$ cat src/rtl/isa_pkg.sv
// Shared ISA definitions: opcode map, instruction field positions and opcode classification.
package isa_pkg;

  localparam int unsigned OPC_W  = 6;
  localparam int unsigned REG_W  = 5;
  localparam int unsigned IMM_W  = 16;
  localparam int unsigned WORD_W = 32;

  localparam int unsigned OPC_LO  = 26;
  localparam int unsigned DEST_LO = 21;
  localparam int unsigned SRC1_LO = 16;
  localparam int unsigned SRC2_LO = 11;
  localparam int unsigned IMM_LO  = 0;

  localparam logic [OPC_W-1:0] OP_NOP  = 6'b000000;
  localparam logic [OPC_W-1:0] OP_ADD  = 6'b000001;
  localparam logic [OPC_W-1:0] OP_SUB  = 6'b000011;
  localparam logic [OPC_W-1:0] OP_AND  = 6'b000101;
  localparam logic [OPC_W-1:0] OP_OR   = 6'b000110;
  localparam logic [OPC_W-1:0] OP_NOR  = 6'b000111;
  localparam logic [OPC_W-1:0] OP_XOR  = 6'b001000;
  localparam logic [OPC_W-1:0] OP_SLA  = 6'b001001;
  localparam logic [OPC_W-1:0] OP_SLL  = 6'b001010;
  localparam logic [OPC_W-1:0] OP_SRA  = 6'b001011;
  localparam logic [OPC_W-1:0] OP_SRL  = 6'b001100;
  localparam logic [OPC_W-1:0] OP_ADDI = 6'b100000;
  localparam logic [OPC_W-1:0] OP_SUBI = 6'b100001;
  localparam logic [OPC_W-1:0] OP_LD   = 6'b100100;
  localparam logic [OPC_W-1:0] OP_ST   = 6'b100101;
  localparam logic [OPC_W-1:0] OP_BEZ  = 6'b101000;
  localparam logic [OPC_W-1:0] OP_BNE  = 6'b101001;
  localparam logic [OPC_W-1:0] OP_JMP  = 6'b101010;
  localparam logic [OPC_W-1:0] OP_SWP  = 6'b111111;

  typedef enum logic [1:0] {
    PAD_NONE = 2'd0,
    PAD_BR   = 2'd1,
    PAD_SWP  = 2'd2
  } pad_kind_t;

  function automatic logic is_rtype(input logic [OPC_W-1:0] op);
    case (op)
      OP_ADD, OP_SUB, OP_AND, OP_OR, OP_NOR,
      OP_XOR, OP_SLA, OP_SLL, OP_SRA, OP_SRL: is_rtype = 1'b1;
      default:                                is_rtype = 1'b0;
    endcase
  endfunction

  function automatic logic is_itype(input logic [OPC_W-1:0] op);
    case (op)
      OP_ADDI, OP_SUBI, OP_LD, OP_ST,
      OP_BEZ, OP_BNE, OP_JMP: is_itype = 1'b1;
      default:                is_itype = 1'b0;
    endcase
  endfunction

  function automatic logic is_branch(input logic [OPC_W-1:0] op);
    is_branch = (op == OP_BEZ) || (op == OP_BNE) || (op == OP_JMP);
  endfunction

endpackage

$ cat src/rtl/instr_field_pack.sv
// Combinational packer: opcode plus decoded fields to a 32-bit word, legality and pad class.
module instr_field_pack
  import isa_pkg::*;
(
  input  logic [OPC_W-1:0]  opcode,
  input  logic [REG_W-1:0]  dest,
  input  logic [REG_W-1:0]  src1,
  input  logic [REG_W-1:0]  src2,
  input  logic [IMM_W-1:0]  imm,
  output logic              legal_c,
  output logic [WORD_W-1:0] word_c,
  output pad_kind_t         pad_kind_c
);

  always_comb begin
    legal_c    = 1'b1;
    word_c     = '0;
    pad_kind_c = PAD_NONE;
    word_c[OPC_LO +: OPC_W] = opcode;
    if (is_rtype(opcode)) begin
      word_c[DEST_LO +: REG_W] = dest;
      word_c[SRC1_LO +: REG_W] = src1;
      word_c[SRC2_LO +: REG_W] = src2;
    end else if (is_itype(opcode)) begin
      // stores and compare-branches have no destination; src2 rides in the dest slot
      if (opcode == OP_ST || opcode == OP_BNE) begin
        word_c[DEST_LO +: REG_W] = src2;
      end else begin
        word_c[DEST_LO +: REG_W] = dest;
      end
      word_c[SRC1_LO +: REG_W] = src1;
      word_c[IMM_LO +: IMM_W]  = imm;
      if (is_branch(opcode)) begin
        pad_kind_c = PAD_BR;
      end
    end else if (opcode == OP_SWP) begin
      pad_kind_c = PAD_SWP;
    end else if (opcode != OP_NOP) begin
      legal_c = 1'b0;
      word_c  = '0;
    end
  end

endmodule

$ cat src/rtl/instr_encoder.sv
// Instruction encoder: valid/ready field bundles in, encoded words out, with NOP padding
// after branches and SWP so dependent instructions never reach decode early.
module instr_encoder
  import isa_pkg::*;
#(
  parameter int unsigned BR_PAD  = 1,
  parameter int unsigned SWP_PAD = 1,
  parameter int unsigned CNT_W   = 16
) (
  input  logic              clk,
  input  logic              rst,
  input  logic              in_valid,
  output logic              in_ready,
  input  logic [OPC_W-1:0]  in_opcode,
  input  logic [REG_W-1:0]  in_dest,
  input  logic [REG_W-1:0]  in_src1,
  input  logic [REG_W-1:0]  in_src2,
  input  logic [IMM_W-1:0]  in_imm,
  output logic              out_valid,
  input  logic              out_ready,
  output logic [WORD_W-1:0] out_word,
  output logic              err_illegal,
  output logic [CNT_W-1:0]  word_count
);

  localparam int unsigned PAD_W = 3;

  typedef enum logic {IDLE = 1'b0, PAD = 1'b1} state_t;

  state_t             state, state_d;
  logic [PAD_W-1:0]   pad_cnt, pad_cnt_d;
  logic               out_valid_d;
  logic [WORD_W-1:0]  out_word_d;
  logic               err_illegal_d;
  logic [CNT_W-1:0]   word_count_d;

  logic               legal_c;
  logic [WORD_W-1:0]  word_c;
  pad_kind_t          pad_kind_c;
  logic               out_free;
  logic               accept;

  instr_field_pack u_pack (
    .opcode     (in_opcode),
    .dest       (in_dest),
    .src1       (in_src1),
    .src2       (in_src2),
    .imm        (in_imm),
    .legal_c    (legal_c),
    .word_c     (word_c),
    .pad_kind_c (pad_kind_c)
  );

  assign out_free = !out_valid || out_ready;
  assign in_ready = !rst && (state == IDLE) && out_free;
  assign accept   = in_valid && in_ready;

  // Next-state, output register and counter update
  always_comb begin
    state_d       = state;
    pad_cnt_d     = pad_cnt;
    out_valid_d   = out_valid && !out_ready;
    out_word_d    = out_word;
    err_illegal_d = 1'b0;
    word_count_d  = word_count + CNT_W'(out_valid && out_ready);
    case (state)
      IDLE: begin
        if (accept) begin
          if (legal_c) begin
            out_valid_d = 1'b1;
            out_word_d  = word_c;
            if (pad_kind_c == PAD_BR && BR_PAD > 0) begin
              state_d   = PAD;
              pad_cnt_d = PAD_W'(BR_PAD);
            end else if (pad_kind_c == PAD_SWP && SWP_PAD > 0) begin
              state_d   = PAD;
              pad_cnt_d = PAD_W'(SWP_PAD);
            end
          end else begin
            err_illegal_d = 1'b1;
          end
        end
      end
      PAD: begin
        if (out_free) begin
          out_valid_d = 1'b1;
          out_word_d  = '0;
          pad_cnt_d   = pad_cnt - PAD_W'(1);
          if (pad_cnt == PAD_W'(1)) begin
            state_d = IDLE;
          end
        end
      end
      default: state_d = IDLE;
    endcase
  end

  always_ff @(posedge clk) begin
    if (rst) begin
      state       <= IDLE;
      pad_cnt     <= '0;
      out_valid   <= 1'b0;
      out_word    <= '0;
      err_illegal <= 1'b0;
      word_count  <= '0;
    end else begin
      state       <= state_d;
      pad_cnt     <= pad_cnt_d;
      out_valid   <= out_valid_d;
      out_word    <= out_word_d;
      err_illegal <= err_illegal_d;
      word_count  <= word_count_d;
    end
  end

endmodule
$ cat config.mk
export PLATFORM = ihp-sg13g2
export DESIGN_NAME = instr_encoder
export DESIGN_NICKNAME = d
export VERILOG_FILES = /design/src/rtl/isa_pkg.sv /design/src/rtl/instr_field_pack.sv /design/src/rtl/instr_encoder.sv
export SDC_FILE = /design/constraint.sdc
export NUM_CORES = 1
export LEC_CHECK = 0
export BUFFER_PORTS_ARGS = -buffer_cell sg13g2_buf_1
export CORE_UTILIZATION = 48
export DETAILED_ROUTE_END_ITERATION = 10
export PLACE_DENSITY = 0.8
export SETUP_SLACK_MARGIN = 0.2
export SLEW_MARGIN = 20
export SYNTH_ARGS = -nofsm -noshare
export SYNTH_HDL_FRONTEND = slang
export SYNTH_SLANG_ARGS = --single-unit
$ cat constraint.sdc
create_clock -name clk -period 1.17 [get_ports clk]
set_input_delay 0.1755 -clock clk [delete_from_list [all_inputs] [get_ports clk]]
set_output_delay 0.1755 -clock clk [all_outputs]
set_load 0.05 [all_outputs]
==> results.md, run 1 <==
- Tap Count: 0
- Actual slew at the worst max-slew pin: 0.246 ns
- Fraction of post-synthesis cell area in the top cell type by area: 50.8%
- Growth of design area from synthesis to finish: 42.0%
- Highest achievable clock rate: 0.867 GHz
- Clock transition at the registers of the reported paths: 0.05 ns
- Final worst-path setup slack: 0.0163 ns
- Pins over their fanout limit: 0
- Worst path buffer plus inverter count: 0
- Number of maximum-capacitance violations: 0
- Drt first pass iters: 4
- Min-delay src: in_src1[3]
- Family with the most delay on the worst path: simple AND/OR/NAND/NOR gates
- Setup tns final: 0 ns
- Cell area after technology mapping: 0.00521 sq mm
- Final setup vio count: 0
- Slew headroom: 90.2%
- Critical Path Start Type: register
- Min-Delay Path Class: input pin to register
- CP dominant cell by count: sg13g2_nand4_1
- Horizontal extent of the die: 139 um
- Hold_buf cts: 0
- First-pass GRT wire length: 18.6 mm
- Total clock buffers created by CTS: 9
- Signal arrival time at the worst endpoint: 1.27 ns
- I/O pins: 92
- HPWL after DPL: 9.46 mm
- Number of distinct library cell variants in the gate-level netlist after synthesis: 36
- Number of max-slew violations in the final report: 0
- Number of design rule violations left after detail routing: 0
- Critical path class: register to register
- Flops & latches, synth: 54
- Layout fillers: 520
- H-tree depth: 3
- Global route total overflow: 0
- IR drop worst, VDD: 10600 uV
- Largest driver fanout on the critical path: 7
- Initial DRC Count: 245
- Post-route clock period utilization: 98.6%
- Post-Synthesis Cells: 322
- Placeable core region: 0.0106 sq mm
- Antenna Diode Count: 0
- Vias in the first global route: 2948
- Power, Total: 3710 uW
- Vias post-DR: 2795
- Placer congestion estimate: 0.581
- Cell-by-cell trace of the critical path: and4_2 -> nand4_1 -> nor2_2 -> nand4_1 -> xor2_1 -> nor2_1
- Max clock buf depth: 2
- Row cnt: 27
- Count of synthesis-stage warnings from yosys: 1
- Status: finished, final reports clean
- Worst Clk Skew: 0.00570 ns
- Die footprint: 0.0194 sq mm
- Antenna violations before repair: 0
- Worst hold slack: 0.0998 ns
- Setup slack after placement: -0.180 ns
- CP startpoint: word_count[1]
- Final critical-path required period: 1.15 ns
- Most common library cell in the layout ignoring fill and taps: sg13g2_buf_1
- Global router's overall resource usage: 8.42%
- Cell taking the most area after synthesis: sg13g2_dfrbpq_1
- Data required time at the worst endpoint: 1.28 ns
- Leakage power: 0.238 uW
- Worst-skew pair later-pin latency: 0.23 ns
- Effective utilization at floorplan: 49.3%
- Die height: 139 um
- CTS sink cnt: 54
- # port buffers: 91
- Share of layout cells above drive strength 1: 18.5%
- Reg2Reg Launch Point: word_count[1]
- Wirelength, routed: 11.9 mm
- Mean number of vias per cell: 5.11
- Net count reported at finish: 583
- Unrepaired setup endpoints after global routing: true
- PD cells: 501 mW/mm^2
- Average routed wire per standard cell: 21.8 um
- Max incr delay on CP: 0.19 ns
- Post-synthesis sequential area ratio: 50.8%
- Commonest cells after routing, fill and taps aside: sg13g2_buf_1, sg13g2_tiehi, sg13g2_dfrbpq_1
- Cell types occupying the most area after synthesis: sg13g2_dfrbpq_1, sg13g2_nand3_1, sg13g2_a21oi_1, sg13g2_o21ai_1, sg13g2_xor2_1
- Avg Synthesized Cell Area: 16.2 sq um
- Cell at the slowest stage of the critical path: sg13g2_dfrbpq_2
- Cell chosen for the clock root: sg13g2_buf_4
- Critical Path Sink Type: register
- Fin. Hold Viols: 0
- ANT nets after route: 0
- CTS tree: done
- Largest net degree at the start of global routing: 9
-- synth_stat cells (all sizes together) --
master	n
a21o	1
a21oi	30
a221oi	1
a22oi	10
and2	8
and3	3
and4	4
buf	23
dfrbpq	54
inv	17
nand2	28
nand2b	5
nand3	39
nand3b	1
nand4	6
nor2	25
nor2b	3
nor3	5
nor4	4
o21ai	25
or2	8
or3	2
or4	1
tiehi	1
xnor2	3
xor2	15
-- cell families after synthesis --
family          count (synthesis)  synth area share (%)
xor+xnor                       18                  5.01
simple gates                  142                  25.2
other cells                     1                 0.139
buf+inv                        40                  6.61
compound gates                 67                  12.3
flops                          54                  50.8
-- what timing repair did --
action / CTS / global route
setup endpoints to repair: 46 / 53
setup buffers: 6 / 3
hold endpoints to repair: 0 / 0
cloned: 0 / 0
pin swaps: 42 / 30
gates resized for setup: 39 / 27
-- stage by stage --
stage | utilization (%) | cell area [sq um] | std cells
after global routing | 70.0 | 7400 | 547
final | 70.0 | 7400 | 547
after floorplan | - | 5630 | 375
after global placement | 63.9 | 6770 | 522
after detailed placement | 63.9 | 6770 | 522
after CTS | 68.3 | 7230 | 544
-- power by group --
group          total (uW)  internal [uW]  switching (uW)
clock network         752            337             414
registers            2540           2530            12.1
logic                 412            165             247
total                3710           3030             673
-- path summary, 6_finish.rpt --
| check | end | slack [ns] | cells after the start |
|---|---|---|---|
| min reg2reg | out_word[20] | 0.30 | 2 |
| max | word_count[10] | 0.02 | 6 |
| min | out_word[19] | 0.1 | 3 |
| max reg2reg | word_count[10] | 0.02 | 6 |
-- per-layer routing --
layer / track usage (%) / vias to the layer above / routed length (um)
Metal5: 0 / - / 21
Metal4: 0 / 2 / 315
Metal3: 12.4 / 57 / 4800
Metal2: 22.5 / 1197 / 6800
Metal1: - / 1539 / -
-- worst min-delay path, cell delays in order --
cell	delay, ns
sg13g2_buf_1	0.05
sg13g2_nand2_1	0.03
sg13g2_o21ai_1	0.04
-- area by class of cell --
class | instances | area [sq um] | area share, %
multi-input cells | 227 | 2380 | 32.2
clock buffers | 14 | 167 | 2.25
flip-flops and latches | 54 | 2650 | 35.8
inverters | 17 | 92.5 | 1.25
repair buffers | 179 | 1700 | 23.0
tie cells | 54 | 392 | 5.29
clock inverters | 2 | 10.9 | 0.147
-- flip-flops by register name, summed over array words and instances (netlist names) --
register and count:
err_illegal 1, out_valid 1, out_word 32, pad_cnt 3, state 1, word_count 16
No activity file was read; power rests on OpenSTA's default activity.
==> run 2: changes to the inputs <==
--- a/config.mk
+++ b/config.mk
@@ -6,6 +6,8 @@
 export NUM_CORES = 1
 export LEC_CHECK = 0
 export BUFFER_PORTS_ARGS = -buffer_cell sg13g2_buf_1
+export CAP_MARGIN = 40
+export CORE_ASPECT_RATIO = 1.25
 export CORE_UTILIZATION = 48
 export DETAILED_ROUTE_END_ITERATION = 10
 export PLACE_DENSITY = 0.8
==> run 2 against run 1 <==
The run now ends with setup timing unresolved. Global-route usage about the same. Utilization increased by 1.1 points. Clock-buffer cell count did not move. Sequential cell count unchanged. Clock power decreased by 3.2%. Total power down 0.77%. Highest routed layer unchanged. Sequential share of layout area fell by 0.30 points. Fmax down 1.6%. Design area grew 0.78%.
==> results.md, run 2 (synthesized netlist as in run 1, its figures left out) <==
- Critical path class: register to register
- Global router's overall resource usage: 8.37%
- Utilization after layout: 71.0%
- Number of max-slew violations in the final report: 0
- Total placed cells including tap cells: 530
- Initial DRC Count: 173
- H-tree depth: 3
- # port buffers: 91
- Largest driver fanout on the critical path: 8
- HPWL after DPL: 9.37 mm
- Horizontal extent of the die: 128 um
- Die height: 152 um
- Mean number of vias per cell: 5.20
- Placeable core region: 0.0105 sq mm
- Worst-skew pair later-pin latency: 0.23 ns
- Net count reported at finish: 602
- Growth of design area from synthesis to finish: 43.1%
- Tap Count: 0
- Worst Clk Skew: 0.00601 ns
- Final critical-path required period: 1.17 ns
- Unrepaired setup endpoints after global routing: true
- Max clock buf depth: 2
- Largest register FFs: 32
- Most flop-heavy register: out_word
- Leakage power: 0.231 uW
- Post-route insts no fill: 566
- Violated checks: setup timing
- CTS sink cnt: 54
- Global route total overflow: 0
- Data required time at the worst endpoint: 1.27 ns
- Min-Delay Path Class: input pin to register
- Share of layout cells above drive strength 1: 18.9%
- Worst hold slack: 0.0981 ns
- Wirelength, routed: 11.7 mm
- Status: complete, but fails checks
- Number of design rule violations left after detail routing: 0
- Die footprint: 0.0194 sq mm
- Cell chosen for the clock root: sg13g2_buf_4
- Commonest cells after routing, fill and taps aside: sg13g2_buf_1, sg13g2_tiehi, sg13g2_dfrbpq_1
- I/O pins: 92
- IR drop worst, VDD: 8730 uV
- PD cells: 493 mW/mm^2
- Critical Path Start Type: register
- ANT nets after route: 0
- Vias post-DR: 2942
- Most common library cell in the layout ignoring fill and taps: sg13g2_buf_1
- Antenna violations before repair: 0
- Vias in the first global route: 2919
- Average routed wire per standard cell: 20.7 um
- Effective utilization at floorplan: 49.6%
- Drt first pass iters: 7
- Highest achievable clock rate: 0.853 GHz
- Final worst-path setup slack: -0.00184 ns
- Pins over their fanout limit: 0
- Signal arrival time at the worst endpoint: 1.28 ns
- CTS tree: done
- Power, Total: 3680 uW
- Total clock buffers created by CTS: 9
- Largest net degree at the start of global routing: 9
- Antenna Diode Count: 0
- Fin. Hold Viols: 0
- Final setup vio count: 1
- Clock transition at the registers of the reported paths: 0.05 ns
- Post-route clock period utilization: 100%
- Setup slack after placement: -0.241 ns
- Critical Path Sink Type: register
- Actual slew at the worst max-slew pin: 0.255 ns
- Row cnt: 30
- Number of maximum-capacitance violations: 0
- Leading registers by flop count: out_word x32, word_count x16, pad_cnt x3
- Slew headroom: 89.8%
- First-pass GRT wire length: 18.6 mm
- Placer congestion estimate: 0.516
## run 2: critical path, stage by stage (launching register included)
cell and delay (ns):
sg13g2_dfrbpq_2 0.20, sg13g2_buf_8 0.07, sg13g2_nand2b_2 0.04, sg13g2_and2_2 0.11
sg13g2_and2_2 0.11, sg13g2_buf_1 0.07, sg13g2_buf_1 0.07, sg13g2_and3_2 0.16
sg13g2_buf_8 0.10, sg13g2_nand2_2 0.05, sg13g2_a21oi_2 0.06
## run 2: final timing paths
check / start / to / slack (ns) / cells after the start
max: out_valid / out_word[6] / -0.002 / 10
min: in_src1[1] / out_word[17] / 0.1 / 3
max reg2reg: out_valid / out_word[6] / -0.002 / 10
min reg2reg: out_word[16] / out_word[16] / 0.30 / 2
## run 2: layout make-up
class                      count  area [sq um]
timing repair buffer         198          1760
tie                           54           392
sequential                    54          2650
fill                         510          3040
clock buffer                  14           167
clock inverter                 2          10.9
multi-input combinational    227          2390
inverter                      17          92.5
## run 2: stage by stage
stage | cell area, sq um | setup TNS [ns]
floorplan | 5630 | -2.69
global placement | 6800 | -4.75
detailed placement | 6800 | -7.35
CTS | 7290 | -0.00245
global route | 7460 | -1.26
finish | 7460 | -0.00184
## run 2: per-layer routing
| metal | wire length [um] | GRT usage [%] | vias to the layer above |
|---|---|---|---|
| Metal4 | 486 | 0.187 | 2 |
| Metal1 | - | - | 1579 |
| Metal5 | 2 | 0 | - |
| Metal2 | 7020 | 23.6 | 1267 |
| Metal3 | 4200 | 10.9 | 94 |
## run 2: what timing repair did
item                       in CTS  in global routing
setup endpoints to repair      48                 52
pin swaps                      44                 32
hold buffers                    0                  0
setup buffers                  17                  3
gates resized for setup        42                 28
## run 2: power breakdown
| part | switching [uW] | total [uW] | internal (uW) |
|---|---|---|---|
| Combinational | 244 | 405 | 161 |
| Clock | 391 | 728 | 337 |
| Sequential | 12.5 | 2540 | 2530 |
